This design was run with a modified .lib file in place of the original IHP SG13G2 PDK's. Gate delays, capacitances and power were changed (see the excerpt below), so these are not the results of the original IHP SG13G2. The PDK's .lef, .gds and wire RC files are unchanged.

--- src/rtl/dht22_poller.sv ---
// ---------------------------------------------------------------------------
// dht22_poller
//
// Scheduler that sits in front of the single-wire DHT22 reader. It starts a
// read periodically (enable) or on request (trig), keeps successive read
// starts at least PERIOD_CYC apart, waits for the reader to return a frame or
// time out, checks the frame checksum and retries failed attempts. Only frames
// that pass the checksum are published on humidity/temperature.
//
// Parameters
//   PERIOD_CYC   minimum cycles between read starts; also the power-up holdoff
//   TIMEOUT_CYC  cycles allowed in WAIT for rd_done
//   GET_CYC      width of the rd_get pulse
//   MAX_RETRY    consecutive failed attempts before fail is pulsed (>= 1)
//
// Ports
//   clk          clock
//   reset        synchronous reset, active low
//   enable       periodic polling enable
//   trig         one-cycle request for a single read
//   rd_get       start request to the reader (GET_CYC cycles wide)
//   rd_done      reader frame complete; rd_data valid this cycle
//   rd_data      raw frame {hum[15:0], temp[15:0], sum[7:0]}
//   humidity     last verified humidity word
//   temperature  last verified temperature word (bit 15 = sign, raw)
//   valid        humidity/temperature hold a verified reading
//   update       one-cycle pulse when a new reading is published
//   err_crc      one-cycle pulse on checksum mismatch
//   err_timeout  one-cycle pulse on reader timeout
//   fail         one-cycle pulse when MAX_RETRY consecutive attempts fail
//   busy         high while in TRIGGER, WAIT or CHECK
// ---------------------------------------------------------------------------
module dht22_poller #(
    parameter int unsigned PERIOD_CYC  = 100_000_000,
    parameter int unsigned TIMEOUT_CYC = 500_000,
    parameter int unsigned GET_CYC     = 4,
    parameter int unsigned MAX_RETRY   = 3
) (
    input  logic        clk,
    input  logic        reset,
    input  logic        enable,
    input  logic        trig,
    output logic        rd_get,
    input  logic        rd_done,
    input  logic [39:0] rd_data,
    output logic [15:0] humidity,
    output logic [15:0] temperature,
    output logic        valid,
    output logic        update,
    output logic        err_crc,
    output logic        err_timeout,
    output logic        fail,
    output logic        busy
);

    // Retry counter only has to hold values up to MAX_RETRY.
    localparam int RW = (MAX_RETRY < 2) ? 1 : $clog2(MAX_RETRY + 1);

    localparam logic [31:0]   PERIOD_LAST  = 32'(PERIOD_CYC - 1);
    localparam logic [31:0]   TIMEOUT_LAST = 32'(TIMEOUT_CYC - 1);
    localparam logic [31:0]   GET_LAST     = 32'(GET_CYC - 1);
    localparam logic [RW-1:0] RETRY_LIMIT  = RW'(MAX_RETRY);

    typedef enum logic [2:0] {
        S_HOLDOFF,
        S_IDLE,
        S_TRIGGER,
        S_WAIT,
        S_CHECK
    } state_t;

    state_t        state_q, state_d;
    logic [31:0]   timer_q, timer_d;
    logic [RW-1:0] retry_cnt_q, retry_cnt_d;
    logic          retry_pend_q, retry_pend_d;
    logic          trig_pend_q, trig_pend_d;
    logic [39:0]   shadow_q, shadow_d;

    logic          rd_get_q, rd_get_d;
    logic [15:0]   hum_q, hum_d;
    logic [15:0]   temp_q, temp_d;
    logic          valid_q, valid_d;
    logic          update_q, update_d;
    logic          err_crc_q, err_crc_d;
    logic          err_tmo_q, err_tmo_d;
    logic          fail_q, fail_d;
    logic          busy_q, busy_d;

    logic          attempt_failed;
    logic [RW-1:0] retry_inc;
    logic [7:0]    sum;
    logic          start_req;

    // Checksum over the captured frame; the 8-bit result wraps mod 256.
    assign sum = shadow_q[39:32] + shadow_q[31:24] + shadow_q[23:16] + shadow_q[15:8];

    assign retry_inc = retry_cnt_q + RW'(1);

    // ------------------------------------------------------------------
    // Next-state and output logic
    // ------------------------------------------------------------------
    always_comb begin
        state_d        = state_q;
        retry_cnt_d    = retry_cnt_q;
        retry_pend_d   = retry_pend_q;
        // A trig in any state is remembered until the next read starts.
        trig_pend_d    = trig_pend_q | trig;
        shadow_d       = shadow_q;
        hum_d          = hum_q;
        temp_d         = temp_q;
        valid_d        = valid_q;
        update_d       = 1'b0;
        err_crc_d      = 1'b0;
        err_tmo_d      = 1'b0;
        fail_d         = 1'b0;
        attempt_failed = 1'b0;
        // Includes a trig arriving this very cycle so it is not delayed.
        start_req      = enable | trig_pend_d;

        unique case (state_q)
            S_HOLDOFF: begin
                if (timer_q == PERIOD_LAST) begin
                    if (retry_pend_q || start_req) state_d = S_TRIGGER;
                    else                           state_d = S_IDLE;
                end
            end

            S_IDLE: begin
                if (start_req) state_d = S_TRIGGER;
            end

            S_TRIGGER: begin
                if (timer_q == GET_LAST) state_d = S_WAIT;
            end

            S_WAIT: begin
                // rd_done has priority over a timeout landing in the same cycle.
                if (rd_done) begin
                    shadow_d = rd_data;
                    state_d  = S_CHECK;
                end else if (timer_q == TIMEOUT_LAST) begin
                    err_tmo_d      = 1'b1;
                    attempt_failed = 1'b1;
                    state_d        = S_HOLDOFF;
                end
            end

            S_CHECK: begin
                if (sum == shadow_q[7:0]) begin
                    hum_d       = shadow_q[39:24];
                    temp_d      = shadow_q[23:8];
                    valid_d     = 1'b1;
                    update_d    = 1'b1;
                    retry_cnt_d = '0;
                end else begin
                    err_crc_d      = 1'b1;
                    attempt_failed = 1'b1;
                end
                state_d = S_HOLDOFF;
            end

            default: state_d = S_HOLDOFF;
        endcase

        // Shared failure path for checksum errors and timeouts. A retry is
        // scheduled through the normal holdoff, independent of enable.
        if (attempt_failed) begin
            if (retry_inc < RETRY_LIMIT) begin
                retry_cnt_d  = retry_inc;
                retry_pend_d = 1'b1;
            end else begin
                fail_d       = 1'b1;
                valid_d      = 1'b0;
                retry_cnt_d  = '0;
                retry_pend_d = 1'b0;
            end
        end

        // Starting a read consumes any pending request.
        if (state_d == S_TRIGGER && state_q != S_TRIGGER) begin
            trig_pend_d  = 1'b0;
            retry_pend_d = 1'b0;
        end

        // Single timer, restarted on every state change.
        timer_d = (state_d != state_q) ? 32'd0 : timer_q + 32'd1;

        // Registered outputs follow the next state so they line up with it.
        rd_get_d = (state_d == S_TRIGGER);
        busy_d   = (state_d == S_TRIGGER) || (state_d == S_WAIT) || (state_d == S_CHECK);
    end

    // ------------------------------------------------------------------
    // State register
    // ------------------------------------------------------------------
    always_ff @(posedge clk) begin
        if (!reset) begin
            state_q      <= S_HOLDOFF;
            timer_q      <= 32'd0;
            retry_cnt_q  <= '0;
            retry_pend_q <= 1'b0;
            trig_pend_q  <= 1'b0;
            shadow_q     <= 40'd0;
            rd_get_q     <= 1'b0;
            hum_q        <= 16'd0;
            temp_q       <= 16'd0;
            valid_q      <= 1'b0;
            update_q     <= 1'b0;
            err_crc_q    <= 1'b0;
            err_tmo_q    <= 1'b0;
            fail_q       <= 1'b0;
            busy_q       <= 1'b0;
        end else begin
            state_q      <= state_d;
            timer_q      <= timer_d;
            retry_cnt_q  <= retry_cnt_d;
            retry_pend_q <= retry_pend_d;
            trig_pend_q  <= trig_pend_d;
            shadow_q     <= shadow_d;
            rd_get_q     <= rd_get_d;
            hum_q        <= hum_d;
            temp_q       <= temp_d;
            valid_q      <= valid_d;
            update_q     <= update_d;
            err_crc_q    <= err_crc_d;
            err_tmo_q    <= err_tmo_d;
            fail_q       <= fail_d;
            busy_q       <= busy_d;
        end
    end

    assign rd_get      = rd_get_q;
    assign humidity    = hum_q;
    assign temperature = temp_q;
    assign valid       = valid_q;
    assign update      = update_q;
    assign err_crc     = err_crc_q;
    assign err_timeout = err_tmo_q;
    assign fail        = fail_q;
    assign busy        = busy_q;

endmodule

--- config.mk ---
export PLATFORM = ihp-sg13g2
export DESIGN_NAME = dht22_poller
export DESIGN_NICKNAME = d
export VERILOG_FILES = /design/src/rtl/dht22_poller.sv
export SDC_FILE = /design/constraint.sdc
export NUM_CORES = 1
export LEC_CHECK = 0
export BUFFER_PORTS_ARGS = -buffer_cell sg13g2_buf_4
export CORE_MARGIN = 25
export CORE_UTILIZATION = 48
export DETAILED_ROUTE_END_ITERATION = 7
export LIB_FILES = /design/modified/sg13g2_stdcell_typ_1p20V_25C.lib
export PLACE_DENSITY_LB_ADDON = 0.25
export REMOVE_ABC_BUFFERS = 1
export SYNTH_ARGS = -nofsm -noshare
export SYNTH_HDL_FRONTEND = slang
export SYNTH_SLANG_ARGS = --single-unit
--- constraint.sdc ---
create_clock -name clk -period 2.35 [get_ports clk]
set_input_delay 0.1175 -clock clk [delete_from_list [all_inputs] [get_ports clk]]
set_output_delay 0.1175 -clock clk [all_outputs]
set_load 0.005 [all_outputs]
--- ihp-sg13g2_excerpts/config.mk ---
# Excerpt of ihp-sg13g2/config.mk
# A value set with ?= is a default, which the design's own settings replace.
export DONT_USE_CELLS += \
sg13g2_lgcp_1 \
sg13g2_sighold \
sg13g2_slgcp_1 \
sg13g2_dfrbp_2
export MIN_ROUTING_LAYER    ?= Metal2
export MAX_ROUTING_LAYER    ?= Metal5
--- ihp-sg13g2_excerpts/tech.lef ---
# Excerpt of ihp-sg13g2/lef/sg13g2_tech.lef
LAYER Metal2
  TYPE ROUTING ;
  DIRECTION VERTICAL ;
  PITCH 0.48 ;
  WIDTH 0.20 ;
END Metal2
LAYER Metal3
  TYPE ROUTING ;
  DIRECTION HORIZONTAL ;
  PITCH 0.42 ;
  WIDTH 0.20 ;
END Metal3
LAYER Metal4
  TYPE ROUTING ;
  DIRECTION VERTICAL ;
  PITCH 0.48 ;
  WIDTH 0.20 ;
END Metal4
LAYER Metal5
  TYPE ROUTING ;
  DIRECTION HORIZONTAL ;
  PITCH 0.42 ;
  WIDTH 0.20 ;
END Metal5
# Excerpt of ihp-sg13g2/lef/sg13g2_stdcell.lef
SITE CoreSite
  CLASS CORE ;
  SIZE 0.48 BY 3.78 ;
END CoreSite
--- ihp-sg13g2_excerpts/setRC.tcl ---
# Excerpt of ihp-sg13g2/setRC.tcl
# Resistance in kohm and capacitance in pF, per um of wire. Final timing uses extracted values instead.
set_layer_rc -layer Metal2 -resistance 2.53519E-03 -capacitance 1.69121E-04
set_layer_rc -layer Metal3 -resistance 1.54329E-03 -capacitance 1.82832E-04
set_layer_rc -layer Metal4 -resistance 6.31424E-04 -capacitance 1.66454E-04
set_layer_rc -layer Metal5 -resistance 6.84051E-04 -capacitance 8.57431E-05
set_wire_rc -signal -resistance 2.07259E-03 -capacitance 1.73072E-04
set_wire_rc -clock -resistance 2.48603E-03 -capacitance 1.44812E-04
--- ihp-sg13g2_excerpts/modified/cells.lib ---
/* modified .lib (not the original values) */
/* Excerpt of the modified library that the flow read. It holds, for a selection of cell families,
   the type with the most total area after synthesis of the first run. It also covers part of the
   worst setup path after layout of the first run. Some of that path's arcs have their delay table,
   with only the index points near the path's slews and loads. Of an arc's conditions, only those
   that set its delay on the path are kept. The other tables are samples, cut to their first index
   points. Other cells, attributes and tables are omitted. */
/* /design/modified/sg13g2_stdcell_typ_1p20V_25C.lib (modified) */
library (sg13g2_stdcell_typ_1p20V_25C) {
  delay_model : table_lookup;
  capacitive_load_unit (1,pf);
  leakage_power_unit : "1pW";
  time_unit : "1ns";
  voltage_unit : "1V";
  nom_voltage : 1.2;
  power_lut_template (POWER_7x7ds1) {
    variable_1 : input_transition_time;
    variable_2 : total_output_net_capacitance;
  }
  lu_table_template (TIMING_DELAY_7x7ds1) {
    variable_1 : input_net_transition;
    variable_2 : total_output_net_capacitance;
  }
  power_lut_template (passive_POWER_7x1ds1) {
    variable_1 : input_transition_time;
  }
  cell (sg13g2_a21oi_1) {
    area : 9.072;
    cell_leakage_power : 53.8042;
    pin (Y) {
      direction : "output";
      function : "!((A1*A2)+B1)";
      max_capacitance : 0.3;
      timing () {
        related_pin : "A1";
        timing_sense : negative_unate;
        timing_type : combinational;
        cell_rise (TIMING_DELAY_7x7ds1) {
          index_1 ("0.0186, 0.0966, 0.174");
          index_2 ("0.001, 0.0234, 0.039");
          values ( \
            "0.0408119, 0.155472, 0.2338", \
            "0.0632036, 0.183711, 0.262409", \
            "0.0754608, 0.207453, 0.287152" \
          );
        }
      }
    }
    pin (A1) {
      direction : "input";
      capacitance : 0.00289336;
    }
    pin (A2) {
      direction : "input";
      capacitance : 0.00292751;
    }
    pin (B1) {
      direction : "input";
      capacitance : 0.00276316;
    }
  }
  cell (sg13g2_and2_1) {
    area : 9.072;
    cell_leakage_power : 59.1723;
    pin (X) {
      direction : "output";
      function : "(A*B)";
      max_capacitance : 0.3;
      internal_power () {
        related_pin : "B";
        rise_power (POWER_7x7ds1) {
          index_1 ("0.0186, 0.0966, 0.174");
          index_2 ("0.001, 0.0234, 0.039");
          values ( \
            "0.0109659, 0.0115307, 0.011534", \
            "0.0106199, 0.0111255, 0.0112607", \
            "0.0105569, 0.0109783, 0.0110271" \
          );
        }
      }
    }
    pin (A) {
      direction : "input";
      capacitance : 0.00193235;
    }
    pin (B) {
      direction : "input";
      capacitance : 0.00192745;
    }
  }
  cell (sg13g2_and4_1) {
    area : 14.5152;
    pin (X) {
      direction : "output";
      function : "(A*B*C*D)";
      max_capacitance : 0.3;
      timing () {
        related_pin : "B";
        timing_sense : positive_unate;
        timing_type : combinational;
        cell_fall (TIMING_DELAY_7x7ds1) {
          index_1 ("0.0186, 0.0966");
          index_2 ("0.001, 0.0234, 0.039");
          values ( \
            "0.103541, 0.190056, 0.242482", \
            "0.159797, 0.247843, 0.300559" \
          );
        }
      }
    }
    pin (A) {
      direction : "input";
      capacitance : 0.00180103;
    }
    pin (B) {
      direction : "input";
      capacitance : 0.0018968;
    }
    pin (C) {
      direction : "input";
      capacitance : 0.0018933;
    }
    pin (D) {
      direction : "input";
      capacitance : 0.00189935;
    }
  }
  cell (sg13g2_buf_1) {
    area : 7.2576;
    cell_leakage_power : 60.6744;
    pin (X) {
      direction : "output";
      function : "A";
      max_capacitance : 0.3;
    }
    pin (A) {
      direction : "input";
      capacitance : 0.00153911;
    }
  }
  cell (sg13g2_buf_2) {
    area : 9.072;
    pin (X) {
      direction : "output";
      function : "A";
      max_capacitance : 0.6;
      timing () {
        related_pin : "A";
        timing_sense : positive_unate;
        timing_type : combinational;
        cell_rise (TIMING_DELAY_7x7ds1) {
          index_1 ("0.0186, 0.0966, 0.174");
          index_2 ("0.001, 0.0468");
          values ( \
            "0.0762529, 0.171635", \
            "0.127171, 0.224023", \
            "0.160117, 0.258983" \
          );
        }
      }
    }
    pin (A) {
      direction : "input";
      capacitance : 0.0017811;
    }
  }
  cell (sg13g2_dfrbpq_1) {
    area : 48.9888;
    cell_leakage_power : 285.889;
    pin (Q) {
      direction : "output";
      function : "IQ";
      max_capacitance : 0.3;
    }
    pin (CLK) {
      direction : "input";
      capacitance : 0.00279738;
      internal_power () {
        rise_power (passive_POWER_7x1ds1) {
          index_1 ("0.0186, 0.0966, 0.174");
          values ( \
            "0.0118201, 0.0114067, 0.011435" \
          );
        }
      }
    }
    pin (D) {
      direction : "input";
      capacitance : 0.00143382;
    }
    pin (RESET_B) {
      direction : "input";
      capacitance : 0.00513753;
    }
    ff (IQ,IQN) {
      clear : "RESET_B'";
      clocked_on : "CLK";
      next_state : "D";
    }
  }
  cell (sg13g2_dfrbpq_2) {
    area : 50.8032;
    pin (Q) {
      direction : "output";
      function : "IQ";
      max_capacitance : 0.6;
      timing () {
        related_pin : "CLK";
        timing_sense : non_unate;
        timing_type : rising_edge;
        cell_fall (TIMING_DELAY_7x7ds1) {
          index_1 ("0.0186, 0.0966, 0.174");
          index_2 ("0.001, 0.0468");
          values ( \
            "0.181808, 0.249794", \
            "0.222767, 0.290675", \
            "0.25036, 0.318263" \
          );
        }
      }
    }
    pin (CLK) {
      direction : "input";
      capacitance : 0.00280685;
    }
    pin (D) {
      direction : "input";
      capacitance : 0.00143751;
    }
    pin (RESET_B) {
      direction : "input";
      capacitance : 0.00518203;
    }
    ff (IQ,IQN) {
      clear : "RESET_B'";
      clocked_on : "CLK";
      next_state : "D";
    }
  }
  cell (sg13g2_inv_1) {
    area : 5.4432;
    cell_leakage_power : 25.8313;
    pin (Y) {
      direction : "output";
      function : "!(A)";
      max_capacitance : 0.3;
      timing () {
        related_pin : "A";
        timing_sense : negative_unate;
        timing_type : combinational;
        cell_rise (TIMING_DELAY_7x7ds1) {
          index_1 ("0.0186, 0.0966");
          index_2 ("0.001, 0.0234");
          values ( \
            "0.0193308, 0.0798031", \
            "0.0374434, 0.119736" \
          );
        }
      }
    }
    pin (A) {
      direction : "input";
      capacitance : 0.00255203;
    }
  }
  cell (sg13g2_mux2_1) {
    area : 18.144;
    cell_leakage_power : 204.461;
    pin (X) {
      direction : "output";
      function : "(!S*A0)+(S*A1)";
      max_capacitance : 0.3;
      timing () {
        related_pin : "S";
        timing_sense : negative_unate;
        timing_type : combinational;
        when : "(A0 * !A1)";
        cell_fall (TIMING_DELAY_7x7ds1) {
          index_1 ("0.0186, 0.0966");
          index_2 ("0.001, 0.0234");
          values ( \
            "0.145537, 0.214918", \
            "0.180592, 0.249897" \
          );
        }
      }
      internal_power () {
        related_pin : "S";
        rise_power (POWER_7x7ds1) {
          index_1 ("0.0186, 0.0966, 0.174");
          index_2 ("0.001, 0.0234, 0.039");
          values ( \
            "0.00989368, 0.0103085, 0.0103385", \
            "0.00979412, 0.0101879, 0.0102516", \
            "0.00976011, 0.0100768, 0.0101439" \
          );
        }
      }
    }
    pin (A0) {
      direction : "input";
      capacitance : 0.00183516;
    }
    pin (A1) {
      direction : "input";
      capacitance : 0.00190384;
    }
    pin (S) {
      direction : "input";
      capacitance : 0.0033332;
    }
  }
  cell (sg13g2_nand2_1) {
    area : 7.2576;
    cell_leakage_power : 36.5605;
    pin (Y) {
      direction : "output";
      function : "!(A*B)";
      max_capacitance : 0.3;
    }
    pin (A) {
      direction : "input";
      capacitance : 0.00213559;
    }
    pin (B) {
      direction : "input";
      capacitance : 0.00220381;
    }
  }
  cell (sg13g2_nand3_1) {
    area : 9.072;
    pin (Y) {
      direction : "output";
      function : "!(A*B*C)";
      max_capacitance : 0.3;
      timing () {
        related_pin : "A";
        timing_sense : negative_unate;
        timing_type : combinational;
        cell_fall (TIMING_DELAY_7x7ds1) {
          index_1 ("0.0186, 0.0966");
          index_2 ("0.001, 0.0234");
          values ( \
            "0.0531548, 0.218094", \
            "0.0839989, 0.262668" \
          );
        }
      }
    }
    pin (A) {
      direction : "input";
      capacitance : 0.00213103;
    }
    pin (B) {
      direction : "input";
      capacitance : 0.00222702;
    }
    pin (C) {
      direction : "input";
      capacitance : 0.00220459;
    }
  }
  cell (sg13g2_nor2_1) {
    area : 7.2576;
    cell_leakage_power : 70.485;
    pin (Y) {
      direction : "output";
      function : "!(A+B)";
      max_capacitance : 0.3;
    }
    pin (A) {
      direction : "input";
      capacitance : 0.00276702;
    }
    pin (B) {
      direction : "input";
      capacitance : 0.00265634;
    }
  }
  cell (sg13g2_nor3_2) {
    area : 16.3296;
    pin (Y) {
      direction : "output";
      function : "!(A+B+C)";
      max_capacitance : 0.6;
      timing () {
        related_pin : "C";
        timing_sense : negative_unate;
        timing_type : combinational;
        cell_rise (TIMING_DELAY_7x7ds1) {
          index_1 ("0.0186, 0.0966, 0.174");
          index_2 ("0.001, 0.0468");
          values ( \
            "0.0587983, 0.321978", \
            "0.0882998, 0.359206", \
            "0.106415, 0.398079" \
          );
        }
      }
    }
    pin (A) {
      direction : "input";
      capacitance : 0.00524132;
    }
    pin (B) {
      direction : "input";
      capacitance : 0.00523414;
    }
    pin (C) {
      direction : "input";
      capacitance : 0.00507038;
    }
  }
  cell (sg13g2_o21ai_1) {
    area : 9.072;
    cell_leakage_power : 62.0536;
    pin (Y) {
      direction : "output";
      function : "!((A1+A2)*B1)";
      max_capacitance : 0.3;
      timing () {
        related_pin : "A1";
        timing_sense : negative_unate;
        timing_type : combinational;
        cell_rise (TIMING_DELAY_7x7ds1) {
          index_1 ("0.0186, 0.0966");
          index_2 ("0.001, 0.0234");
          values ( \
            "0.0995938, 0.333204", \
            "0.142069, 0.381488" \
          );
        }
      }
    }
    pin (A1) {
      direction : "input";
      capacitance : 0.00320297;
    }
    pin (A2) {
      direction : "input";
      capacitance : 0.00317357;
    }
    pin (B1) {
      direction : "input";
      capacitance : 0.00304915;
    }
  }
  cell (sg13g2_or2_1) {
    area : 9.072;
    cell_leakage_power : 82.7244;
    pin (X) {
      direction : "output";
      function : "(A+B)";
      max_capacitance : 0.3;
    }
    pin (A) {
      direction : "input";
      capacitance : 0.00234531;
    }
    pin (B) {
      direction : "input";
      capacitance : 0.00218226;
    }
  }
  cell (sg13g2_or4_1) {
    area : 14.5152;
    pin (X) {
      direction : "output";
      function : "(A+B+C+D)";
      max_capacitance : 0.3;
      timing () {
        related_pin : "D";
        timing_sense : positive_unate;
        timing_type : combinational;
        cell_fall (TIMING_DELAY_7x7ds1) {
          index_1 ("0.0186, 0.0966");
          index_2 ("0.001, 0.0234");
          values ( \
            "0.119609, 0.193323", \
            "0.14159, 0.215604" \
          );
        }
      }
    }
    pin (A) {
      direction : "input";
      capacitance : 0.00245846;
    }
    pin (B) {
      direction : "input";
      capacitance : 0.00237229;
    }
    pin (C) {
      direction : "input";
      capacitance : 0.00234117;
    }
    pin (D) {
      direction : "input";
      capacitance : 0.00226318;
    }
  }
  cell (sg13g2_tiehi) {
    area : 7.2576;
    cell_leakage_power : 45.2916;
    pin (L_HI) {
      direction : "output";
      function : "1";
    }
  }
  cell (sg13g2_xnor2_1) {
    area : 14.5152;
    cell_leakage_power : 159.709;
    pin (Y) {
      direction : "output";
      function : "!(A^B)";
      max_capacitance : 0.3;
      timing () {
        related_pin : "A";
        timing_sense : non_unate;
        timing_type : combinational;
        cell_rise (TIMING_DELAY_7x7ds1) {
          index_1 ("0.0186, 0.0966");
          index_2 ("0.001, 0.0234");
          values ( \
            "0.0543961, 0.186415", \
            "0.0819378, 0.218583" \
          );
        }
      }
    }
    pin (A) {
      direction : "input";
      capacitance : 0.00567801;
    }
    pin (B) {
      direction : "input";
      capacitance : 0.00513919;
    }
  }
}
(results with the modified .lib)
; Yosys cells after proc, flatten, opt, wreduce, memory -nomap -nowiden
; Cells that the tools add are included.
[word_totals]
word_cells = 74
register_bits = 118
output_inout_bits = 39
[classes]
eq_ne = 13
n_bitwise = 3
addsub = 5
n_mux = 22
n_lt_le_gt_ge = 1
n_reduce_logical = 15
[op_table]
columns = cell, n
row1 = "32-bit by 1-bit adder with 32-bit output, second input constant", 1
row2 = "32-bit by 19-bit equality test with 1-bit output, second input constant", 1
row3 = "32-bit by 2-bit equality test with 1-bit output, second input constant", 1
row4 = "32-bit by 27-bit equality test with 1-bit output, second input constant", 1
row5 = 8-bit adder, 3
row6 = 3-bit 2-to-1 mux, 5
row7 = "3-bit by 2-bit equality test with 1-bit output, second input constant", 4
row8 = 3-bit case mux with 4 select lines, 1
row9 = 2-bit AND reduction, 6
row10 = 1-bit 2-to-1 mux, 10
row11 = 2-bit 2-to-1 mux, 5
row12 = 8-bit equality test, 1
row13 = "3-bit equality test, second input constant", 2
row14 = 2-bit nonzero test, 2
row15 = 2-bit OR reduction, 2
row16 = "3-bit by 1-bit equality test with 1-bit output, second input constant", 1
row17 = 3-bit logical NOT, 1
row18 = 1-bit logical OR, 3
row19 = "3-bit by 2-bit != test with 1-bit output, second input constant", 1
row20 = 3-bit != test, 1
row21 = "2-bit by 1-bit adder with 2-bit output, second input constant", 1
row22 = "2-bit < comparator, second input constant", 1
row23 = 1-bit bitwise OR, 2
row24 = 1-bit case mux with 2 select lines, 1
row25 = 2 further kinds, 2

; Logic depth before layout (Yosys ltp)
; Gate-level depths: netlist of the first run.
[depth]
ltp_word = 9
mapped_depth = 17
mapped_depth_nobuf = 10

; Least setup slack after synthesis of the first run
; No wires, ideal clock.
[synth_timing]
path_type = register -> register
start = register timer_q[2]
end = register timer_q[29]
path_stages_with_launch = 16
t_required_ns = 2.211
setup_time_ns = 0.139
slack_ns = -0.232
arrival_time_ns = 2.443
n_path_buf = 5
period_less_slack_ns = 2.582
path_cell_list = dfrbpq_1 and4_1 buf_1 nand4_1 or2_1 buf_2 nor4_2 and2_1 buf_2 and4_1 buf_2 and2_1 buf_1 nand4_1 xor2_1 nor2_1
[synth_between]
elab_chain_cells = 6
word_cells_on_any_way = 11
cone_classes = 1 x add/sub / 4 x eq/ne / 5 x mux / 1 x reduce/logical
[synth_lines]
columns = item, line_no
row1 = from (decl), 73  ; logic [31:0] timer_q, timer_d;
row2 = from (signal assigned), 215  ; timer_q <= timer_d;
row3 = 32-bit by 19-bit equality test with 1-bit output, 141  ; end else if (timer_q == TIMEOUT_LAST) begin
row4 = 3-bit 2-to-1 mux, 141
row5 = 3-bit 2-to-1 mux, 138  ; if (rd_done) begin
row6 = 3-bit case mux with 4 select lines, 120  ; unique case (state_q)
row7 = 3-bit != test, 186  ; timer_d = (state_d != state_q) ? 32'd0 : timer_q + 32'd1;
row8 = 2-bit OR reduction (no line), --
; Parallel ways exist; a longest one is shown, timed or not.
; A chain may end at the register's enable or synchronous reset.

; Worst setup path in the final report of the first run
[layout_timing]
start = register shadow_q[26]
end = register hum_q[6], in the netlist humidity[6]
[layout_between]
elab_chain_cells = 5
[layout_lines]
columns = item, line_no
row1 = from (decl), 77  ; logic [39:0] shadow_q, shadow_d;
row2 = from (signal assigned), 219  ; shadow_q <= shadow_d;
row3 = 8-bit adder (3 in series), 95  ; assign sum = shadow_q[39:32] + shadow_q[31:24] + shadow_q[23:16] + shadow_q[15:8];
row4 = 8-bit equality test, 149  ; if (sum == shadow_q[7:0]) begin
row5 = 2-bit AND reduction (no line), --
row6 = to (signal assigned), 221  ; hum_q <= hum_d;
row7 = to (decl), 80  ; logic [15:0] hum_q, hum_d;
; No other way between the ends.

; The excerpt's cells in the synthesized netlist of the first run
[synth_cell_usage]
columns = lib_cell, n, total_area_um2
row1 = dfrbpq_1, 118, 5780.7
row2 = and2_1, 74, 671.3
row3 = mux2_1, 37, 671.3
row4 = xnor2_1, 40, 580.6
row5 = a21oi_1, 63, 571.5
row6 = nor2_1, 71, 515.3
row7 = nand2_1, 67, 486.3
row8 = buf_1, 39, 283.0
row9 = o21ai_1, 27, 244.9
row10 = nand3_1, 23, 208.7
row11 = and4_1, 8, 116.1
row12 = inv_1, 19, 103.4
row13 = buf_2, 11, 99.8
row14 = or2_1, 9, 81.6
row15 = or4_1, 4, 58.1
row16 = nor3_2, 2, 32.7
row17 = tiehi, 1, 7.3
row18 = types not in the excerpt (20), 208, 2614.3
row19 = all cells, 821, 13126.9

; Cell delays on the worst setup path of the routed design of the first run
; With extracted wires. A load is pins plus wire; the timer also models wire resistance, so a delay can differ from the table's value at that load.
[layout_launch]
path_type = register -> register
launch_clock_arrival_ns = 0.4551
[layout_path_arcs]
columns = lib_cell, pins, edges, input_wire_delay_ns, in_slew_ns, fanout, load_cap_pF, cell_delay_ns
row1 = dfrbpq_2, CLK to Q, rise to fall, 0.0000, 0.0306, 4, 0.0116, 0.2038
row2 = o21ai_1, A1 to Y, fall to rise, 0.0001, 0.0340, 2, 0.0061, 0.1615
row3 = buf_2, A to X, rise to rise, 0.0000, 0.1422, 4, 0.0177, 0.1822
row4 = nand3_1, A to Y, rise to fall, 0.0003, 0.0680, 2, 0.0112, 0.1513
row5 = buf_1, A to X, fall to fall, 0.0001, 0.1411, 1, 0.0031, 0.1392
row6 = nand3_1, C to Y, fall to rise, 0.0000, 0.0334, 2, 0.0070, 0.0666
row7 = nand3_1, A to Y, rise to fall, 0.0001, 0.0595, 3, 0.0097, 0.1362
row8 = buf_1, A to X, fall to fall, 0.0001, 0.1412, 2, 0.0066, 0.1512
row9 = buf_1, A to X, fall to fall, 0.0001, 0.0452, 1, 0.0044, 0.0984
row10 = nand3_1, B to Y, fall to rise, 0.0001, 0.0331, 2, 0.0061, 0.0604
row11 = nand4_1, C to Y, rise to fall, 0.0000, 0.0604, 1, 0.0029, 0.1307
row12 = and4_1, B to X, fall to fall, 0.0000, 0.0932, 1, 0.0039, 0.1688
row13 = or4_1, D to X, fall to fall, 0.0000, 0.0416, 2, 0.0105, 0.1573
row14 = nor3_2, C to Y, fall to rise, 0.0001, 0.0548, 2, 0.0168, 0.1645
row15 = buf_8, A to X, rise to rise, 0.0002, 0.1973, 3, 0.0527, 0.1965
row16 = buf_16, A to X, rise to rise, 0.0012, 0.0612, 7, 0.0346, 0.1130
row17 = mux2_1, S to X, rise to fall, 0.0006, 0.0329, 1, 0.0058, 0.1670
[layout_path_end]
arrival_time_ns = 2.9072
t_required_ns = 2.6763
slack_ns = -0.2309

(results with the modified .lib)
==> results of run 1 <==
==> Yosys cell counts (4+ instances only) <==
cell | n | share of area
dfrbpq_1 | 118 | 0.44
and2_1 | 74 | 0.051
nor2_1 | 71 | 0.039
nand2_1 | 67 | 0.037
a21oi_1 | 63 | 0.044
nand2b_1 | 45 | 0.031
xnor2_1 | 40 | 0.044
buf_1 | 39 | 0.022
mux2_1 | 37 | 0.051
o21ai_1 | 27 | 0.019
xor2_1 | 24 | 0.027
nand3_1 | 23 | 0.016
buf_4 | 19 | 0.021
inv_1 | 19 | 0.0079
nand4_1 | 17 | 0.014
nor3_1 | 17 | 0.012
a21o_1 | 16 | 0.015
nor4_1 | 13 | 0.011
buf_2 | 11 | 0.0076
a221oi_1 | 10 | 0.011
nor2b_1 | 9 | 0.0062
or2_1 | 9 | 0.0062
and4_1 | 8 | 0.0088
a22oi_1 | 7 | 0.0058
and3_1 | 7 | 0.0068
dlygate4sd2_1 | 6 | 0.0066
buf_16 | 4 | 0.014
buf_8 | 4 | 0.0072
or4_1 | 4 | 0.0044
==> stage by stage <==
stage               hold slack, ps  setup TNS [ps]  cells  power [uW]  utilization
CTS                            136           -3070   1218        6100        0.680
detailed placement             315          -10430   1093        3050        0.572
floorplan                      226          -20190    854        2980            -
finish                         136           -8030   1224        6080        0.682
global placement               310           -5790   1093        3050        0.572
global route                   151          -17110   1224        6240        0.682
==> critical path: cells and delay by family (launching register included) <==
family | cells | cell delay, ps
and+or+nand+nor | 8 | 1040
buffers and inverters | 6 | 880
DFF | 1 | 200
muxes | 1 | 170
AOI/OAI and AO/OA | 1 | 160
==> worst max path at each step <==
| stage | to | slack [ps] | cells after the start |
|---|---|---|---|
| floorplan | humidity[15] | -660 | 10 |
| global placement | humidity[10] | -200 | 13 |
| detailed placement | humidity[10] | -350 | 14 |
| CTS | retry_pend_q | -100 | 15 |
| global route | humidity[15] | -450 | 16 |
| finish | humidity[6] | -230 | 16 |
==> cells by family after synthesis <==
kind of cell,share of synthesized area
AO/OA/AOI/OAI,0.0945
XOR/XNOR,0.0708
other,0.000553
flip-flops,0.440
AND/OR/NAND/NOR,0.254
multiplexers,0.0527
buffers and inverters,0.0868
==> layer usage <==
layer   part of all wire  vias up  global-route usage  wire [um]
Metal1                 -     3520                   -          -
Metal5                 0        -                   0          0
Metal2              0.56     2682               0.190      14100
Metal4             0.020        0            0.000668        501
Metal3              0.42       69               0.118      10500
==> repair_timing <==
item	CTS	global route
hold buffers	43	0
setup endpoints to repair	40	71
setup buffers	23	6
resized for setup	47	9
endpoints found under the hold margin	41	0
pin swaps	36	14
==> cell type report <==
cell class	count	area [um^2]
Timing Repair Buffer	311	3590
Multi-Input combinational cell	599	6270
Fill cell	1273	8500
Sequential cell	118	5790
Inverter	19	103
Tie cell	118	856
Clock buffer	59	1650
==> power by group <==
group,switching [uW],internal (uW)
clock,674,2340
combinational,61.2,91.0
sequential,2.46,2910
==> flip-flops by register name (all words and copies together) (netlist names) <==
signal	flops
shadow_q	40
timer_q	32
humidity	16
temperature	16
state_q	3
retry_cnt_q	2
busy	1
err_crc	1
err_timeout	1
fail	1
rd_get	1
retry_pend_q	1
trig_pend_q	1
update	1
valid	1
==> flow_metrics.tcl, run 1 <==
set metrics [dict create \
    hold_class "primary input to register" \
    syn_area_um2 13100 \
    violations "fanout limit, setup timing" \
    synth_ff_type "dfrbpq_1" \
    vias 6271 \
    timing.final.ws_setup_ps -231 \
    slowest_delay_ps 200 \
    place.gp.congestion 0.501 \
    reg2reg_from "shadow_q[26]" \
    port-buffer-count 83 \
    arrival_ps 2910 \
    fanout_violations 1 \
    placed_cell_area_um2 15300 \
    final_common_cell "buf_1" \
    hold_viol 0 \
    overflow 0 \
    ioPinCount 84 \
    r2r_slack_ps -230 \
    finClkSkew_ps 7.24 \
    fin_area_um2 18300 \
    crit_top_cell "nand3_1" \
    synth_seq_cells 118 \
    path_class "register to register" \
    status "finished with violations" \
    cts_tree "done" \
    core_area_um2 26800 \
    drive_above_1_share 0.161 \
    relSlewSlack 0.867 \
    min_delay_path_depth 4 \
    cts_buffers 49 \
    via_per_inst 5.12 \
    start_kind "register" \
    htreeDepth 5 \
    finalSetupViolCount 39 \
    holdCritStartpoint "reset" \
    crit_start "shadow_q[26]" \
    area_delta_synth_final_pct 39.1 \
    crit_fanout 7 \
    grt_pass1_vias 6708 \
    whs_endpoint "humidity[10]" \
    final_cell_mix "buf_1 (154), tiehi (118), dfrbpq_1 (113)" \
    die_height_um 215 \
    num_antenna_cells 0 \
    crit_chain "o21ai_1 -> buf_2 -> nand3_1 -> buf_1 -> nand3_1 -> nand3_1 -> buf_1 -> buf_1 -> nand3_1 -> nand4_1 -> and4_1 -> or4_1 -> nor3_2 -> buf_8 -> buf_16 -> mux2_1" \
    clock_latency_ps 460 \
    end_kind "register" \
    drt_iter0_drc 279 \
    dieArea_um2 46400 \
    critPathRequiredTime_ps 2680 \
    syn_inst 821 \
    synth_seq_area_share 0.440 \
    cts_buffer_depth 3 \
    wl_um 25100 \
    cp_slowest_cell "dfrbpq_2" \
    leakagePower_uw 0.474 \
    rsz0062_at_grt "true" \
    path_clk_slew_ps 30 \
    hpwl_um 18600 \
    cts.root.buffer_cell "buf_8" \
    rows 43 \
    nets 1261 \
    die_w_um 215 \
    timing.final.crit_share 1.10 \
    vdd_drop_max_uv 6260 \
    drtPass1Iterations 4 \
    grt_use_total 0.0752 \
    rr_worst_depth 16 \
    grt_first_pass_wirelength_um 40700 \
    routedWlPerCell_um 20.5 \
    taps 0 \
    tightest_slew_ps 333 \
    grt_max_degree 17 \
    drv_slew 0 \
    clkSinkCount 118 \
    drc 0 \
    power.density_nw_per_um2 333 \
    maxCapViolations 0 \
    pre_cts_slack_ps -347 \
    ant_nets 0 \
    ys_types 37 \
    worstReg2RegEnd "humidity[6]" \
    ys_warn_count 1 \
    max_freq_ghz 0.387 \
    avgSynthCellArea_um2 16.0 \
    antenna_found_initial 0 \
    start_util 0.491 \
    period_minus_slack_ps 2580 \
]
(Power assumes the default switching activity.)
==> inputs of run 2 (changes only) <==
- CELL_PAD_IN_SITES_DETAIL_PLACEMENT: unset -> 1
- CELL_PAD_IN_SITES_GLOBAL_PLACEMENT: unset -> 1
- CORE_UTILIZATION: 48 -> 43
- CTS_CLUSTER_SIZE: unset -> 5
(results with the modified .lib)
==> flow_metrics.tcl, run 2 (synthesized netlist as in run 1, its figures left out) <==
set metrics [dict create \
    status "finished with violations" \
    violations "fanout limit, setup timing" \
    worstReg2RegEnd "humidity[12]" \
    ioPinCount 84 \
    max_freq_ghz 0.384 \
    critPathRequiredTime_ps 2680 \
    net-switching-power_uw 792 \
    antenna_found_initial 0 \
    dp.cells 1081 \
    area_delta_synth_final_pct 39.8 \
    cts_buffers 49 \
    pre_cts_slack_ps -235 \
    leakagePower_uw 0.502 \
    ant_nets 0 \
    switching_share 0.129 \
    path_clk_slew_ps 30 \
    cts_buffer_depth 3 \
    die_height_um 225 \
    dieArea_um2 50500 \
    timing.final.crit_share 1.11 \
    via_per_inst 5.48 \
    maxCapViolations 0 \
    cellInternalPower_uw 5350 \
    vias 6729 \
    core_area_um2 29600 \
    arrival_ps 2930 \
    num_antenna_cells 0 \
    wl_um 30900 \
    finalSetupViolCount 47 \
    taps 0 \
    port-buffer-count 83 \
    rows 45 \
    power_frac_clock 0.498 \
    start_kind "register" \
    tightest_slew_ps 384 \
    final_cell_mix "buf_1 (154), tiehi (118), dfrbpq_1 (113)" \
    hpwl_um 20400 \
    final_common_cell "buf_1" \
    fin_cells 1227 \
    rr_worst_depth 14 \
    htreeDepth 5 \
    p_seq_frac 0.474 \
    nFillCells 1964 \
    place.gp.congestion 0.501 \
    top_register "shadow_q" \
    drv_slew 0 \
    start_util 0.443 \
    p_comb_frac 0.027 \
    cts.root.buffer_cell "buf_8" \
    wl_metal3_um 12500 \
    largest_reg_flops 40 \
    nets 1264 \
    overflow 0 \
    drc 0 \
    drt_iter0_drc 344 \
    drive_above_1_share 0.165 \
    reg.largest.list "shadow_q x40, timer_q x32" \
    fanout_violations 1 \
    holdCritStartpoint "rd_done" \
    grt_pass1_vias 6943 \
    routedWlPerCell_um 25.2 \
    timing.final.ws_setup_ps -253 \
    die_w_um 225 \
    hold_class "primary input to register" \
    grt_use_total 0.0770 \
    r2r_slack_ps -250 \
    clkSinkCount 118 \
    grt_max_degree 17 \
    crit_fanout 7 \
    min_delay_path_depth 4 \
    drt-metal2-wl_um 17400 \
    hold_viol 0 \
    vdd_drop_max_uv 5700 \
    rsz0062_at_grt "true" \
    path_class "register to register" \
    power_uw 6140 \
    drtPass1Iterations 4 \
    wl_metal4_um 1030 \
    clock_latency_ps 470 \
    cts_tree "done" \
    relSlewSlack 0.847 \
    finClkSkew_ps 10.3 \
    reg2reg_from "shadow_q[18]" \
    period_minus_slack_ps 2600 \
    power.density_nw_per_um2 334 \
    whs_endpoint "err_timeout" \
    grt_first_pass_wirelength_um 45900 \
    end_kind "register" \
]
==> run 2: layout make-up <==
cell class | count | area [um^2] | share of cell area
multi-input combinational | 599 | 6280 | 0.342
inverter | 19 | 103 | 0.00563
tie | 118 | 856 | 0.0467
sequential | 118 | 5790 | 0.315
timing repair buffer | 314 | 3670 | 0.200
clock buffer | 59 | 1650 | 0.0899
==> run 2: how the worst max path moves through the flow <==
stage	from	to	slack, ps
floorplan	shadow_q[18]	humidity[15]	-660
global placement	shadow_q[18]	humidity[7]	-150
detailed placement	shadow_q[18]	humidity[7]	-230
CTS	shadow_q[25]	humidity[12]	-110
global route	shadow_q[26]	err_crc	-480
finish	shadow_q[18]	humidity[12]	-250
==> run 2: critical path, cell delays in order (launching register included) <==
cell	delay (ps)
dfrbpq_2	210
o21ai_1	220
buf_2	210
a21o_1	120
a21oi_2	60
o21ai_1	230
and4_2	390
buf_1	130
nand3_1	90
nand3b_1	120
nor2_2	80
nor3_2	150
buf_8	190
buf_16	110
mux2_1	160
==> run 2: metrics by stage <==
stage / cell area (um^2) / hold slack [ps] / util / TNS [ps]
detailed placement: 15200 / 320 / 0.514 / -7090
floorplan: 12900 / 226 / - / -20190
global placement: 15200 / 314 / 0.514 / -3900
global route: 18400 / 228 / 0.619 / -20610
CTS: 18000 / 191 / 0.606 / -3190
finish: 18400 / 243 / 0.619 / -9060
==> run 2: power by group through the flow <==
stage / combinational, uW / clock, uW / sequential (uW)
2_1_floorplan: 35.9 / 0 / 2940
3_3_place_gp: 108 / 0 / 2940
6_report: 168 / 3060 / 2910
3_5_place_dp: 109 / 0 / 2940
4_1_cts: 155 / 3070 / 2910
5_1_grt: 184 / 3190 / 2910
==> run 2: metal layers <==
layer / vias up / part of all wire / track usage
Metal5: - / 0 / 0
Metal4: 0 / 0.033 / 0.00163
Metal3: 124 / 0.40 / 0.117
Metal2: 3077 / 0.56 / 0.199
Metal1: 3528 / - / -
==> run 2: what timing repair did <==
| action | 4_1_cts | 5_1_grt |
|---|---|---|
| resized for setup | 37 | 30 |
| setup buffers | 17 | 31 |
| endpoints found under the hold margin | 43 | 0 |
| pin swaps | 25 | 26 |
| endpoints found under the setup margin | 47 | 70 |
| hold buffers | 43 | 0 |
==> inputs of run 3 (changes only) <==
- SETUP_SLACK_MARGIN: unset -> 0.5
(results with the modified .lib)
==> flow_metrics.tcl, run 3 (synthesized netlist as in run 1, its figures left out) <==
set metrics [dict create \
    status "finished with violations" \
    violations "fanout limit, setup timing" \
    wl_um 30300 \
    hpwl_um 20400 \
    critPathRequiredTime_ps 2670 \
    reg.largest.list "shadow_q x40, timer_q x32" \
    grt_max_degree 17 \
    reg2reg_from "shadow_q[18]" \
    grt_first_pass_wirelength_um 46700 \
    clock_latency_ps 460 \
    drv_slew 0 \
    htreeDepth 5 \
    crit_fanout 5 \
    fin_area_um2 18500 \
    cts_buffer_depth 3 \
    fanout_violations 1 \
    overflow 0 \
    arrival_ps 2960 \
    crit_chain "o21ai_1 -> buf_2 -> a21o_1 -> a21oi_2 -> o21ai_1 -> and4_2 -> buf_1 -> a21o_1 -> a221oi_1 -> or4_1 -> nor3_2 -> buf_8 -> buf_16 -> mux2_1" \
    die_w_um 225 \
    largest_reg_flops 40 \
    drt_iter0_drc 289 \
    drive_above_1_share 0.175 \
    tightest_slew_ps 329 \
    ant_nets 0 \
    vias 6595 \
    relSlewSlack 0.869 \
    drtPass1Iterations 6 \
    final_cell_mix "buf_1 (149), tiehi (118), dfrbpq_1 (113)" \
    nets 1265 \
    routedWlPerCell_um 24.6 \
    maxCapViolations 0 \
    slowest_delay_ps 390 \
    cts_tree "done" \
    core_area_um2 29600 \
    end_kind "register" \
    via_per_inst 5.37 \
    port-buffer-count 83 \
    holdCritStartpoint "rd_done" \
    drc 0 \
    cts_buffers 49 \
    vdd_drop_max_uv 4130 \
    cts.root.buffer_cell "buf_8" \
    timing.final.crit_share 1.12 \
    period_minus_slack_ps 2630 \
    rsz0062_at_grt "true" \
    top_register "shadow_q" \
    start_kind "register" \
    cp_slowest_cell "and4_2" \
    path_clk_slew_ps 30 \
    rows 45 \
    finalSetupViolCount 71 \
    ioPinCount 84 \
    cp_top_family "simple AND/OR/NAND/NOR gates" \
    hold_class "primary input to register" \
    place.gp.congestion 0.501 \
    clkSinkCount 118 \
    hold_viol 0 \
    final_common_cell "buf_1" \
    die_height_um 225 \
    fin_util 0.625 \
    taps 0 \
    start_util 0.443 \
    crit_start "shadow_q[18]" \
    power.density_nw_per_um2 331 \
    path_class "register to register" \
    dieArea_um2 50500 \
    antenna_found_initial 0 \
    grt_pass1_vias 7045 \
    leakagePower_uw 0.497 \
    grt_use_total 0.0784 \
    num_antenna_cells 0 \
    timing.final.ws_setup_ps -284 \
    cp_num_buf_inv 4 \
    finClkSkew_ps 8.45 \
    placed_cell_area_um2 15200 \
    area_delta_synth_final_pct 41.1 \
    max_freq_ghz 0.380 \
]
[run 3: cell count changes in the layout (fill, tap and decap cells not counted), sizes merged]
cell / previous run / this run
buf: 330 / 332
dlygate4sd3: 43 / 42
[run 3: layout make-up]
class	count	area (um^2)
Clock buffer	59	1650
Fill cell	1954	11100
Inverter	19	103
Multi-Input combinational cell	599	6300
Sequential cell	118	5790
Tie cell	118	856
Timing Repair Buffer	315	3830
[run 3: worst paths after layout]
check              endpoint  slack, ps  cells past startpoint
max          temperature[4]       -280                     14
min          retry_cnt_q[1]        220                      5
max reg2reg  temperature[4]       -280                     14
min reg2reg    shadow_q[34]        330                      2
[run 3: routing by layer]
layer | up-vias | share of wire | track usage | wire [um]
Metal1 | 3524 | - | - | -
Metal2 | 2987 | 0.57 | 0.204 | 17300
Metal4 | 2 | 0.020 | 0.00163 | 601
Metal5 | - | 0.00023 | 0 | 7
Metal3 | 82 | 0.41 | 0.117 | 12300
[run 3: timing repair]
action                                  in CTS  in global routing
gates resized for setup                     57                 29
endpoints found under the setup margin      77                 87
hold endpoints to repair                    43                  0
pin swaps                                   41                 28
hold buffers                                42                  0
setup buffers                               31                 15
[run 3: where the power goes]
group,switching [uW],internal (uW)
clock,705,2340
combinational,69.8,109
sequential,1.39,2910
[run 3: stage by stage]
stage | setup slack, ps | TNS (ps) | std cells | hold WS (ps) | total power (uW)
3_5_place_dp | -235 | -7090 | 1081 | 320 | 3050
4_1_cts | -103 | -3070 | 1213 | 190 | 6140
6_report | -284 | -11440 | 1228 | 221 | 6130
2_1_floorplan | -655 | -20190 | 854 | 226 | 2980
3_3_place_gp | -145 | -3900 | 1081 | 314 | 3050
5_1_grt | -449 | -22790 | 1228 | 239 | 6290
[run 3: worst min-delay path: cells and delay by family]
| kind | cells | cell delay, ps |
|---|---|---|
| simple gates | 2 | 280 |
| buf+inv | 1 | 100 |
| compound gates | 2 | 140 |
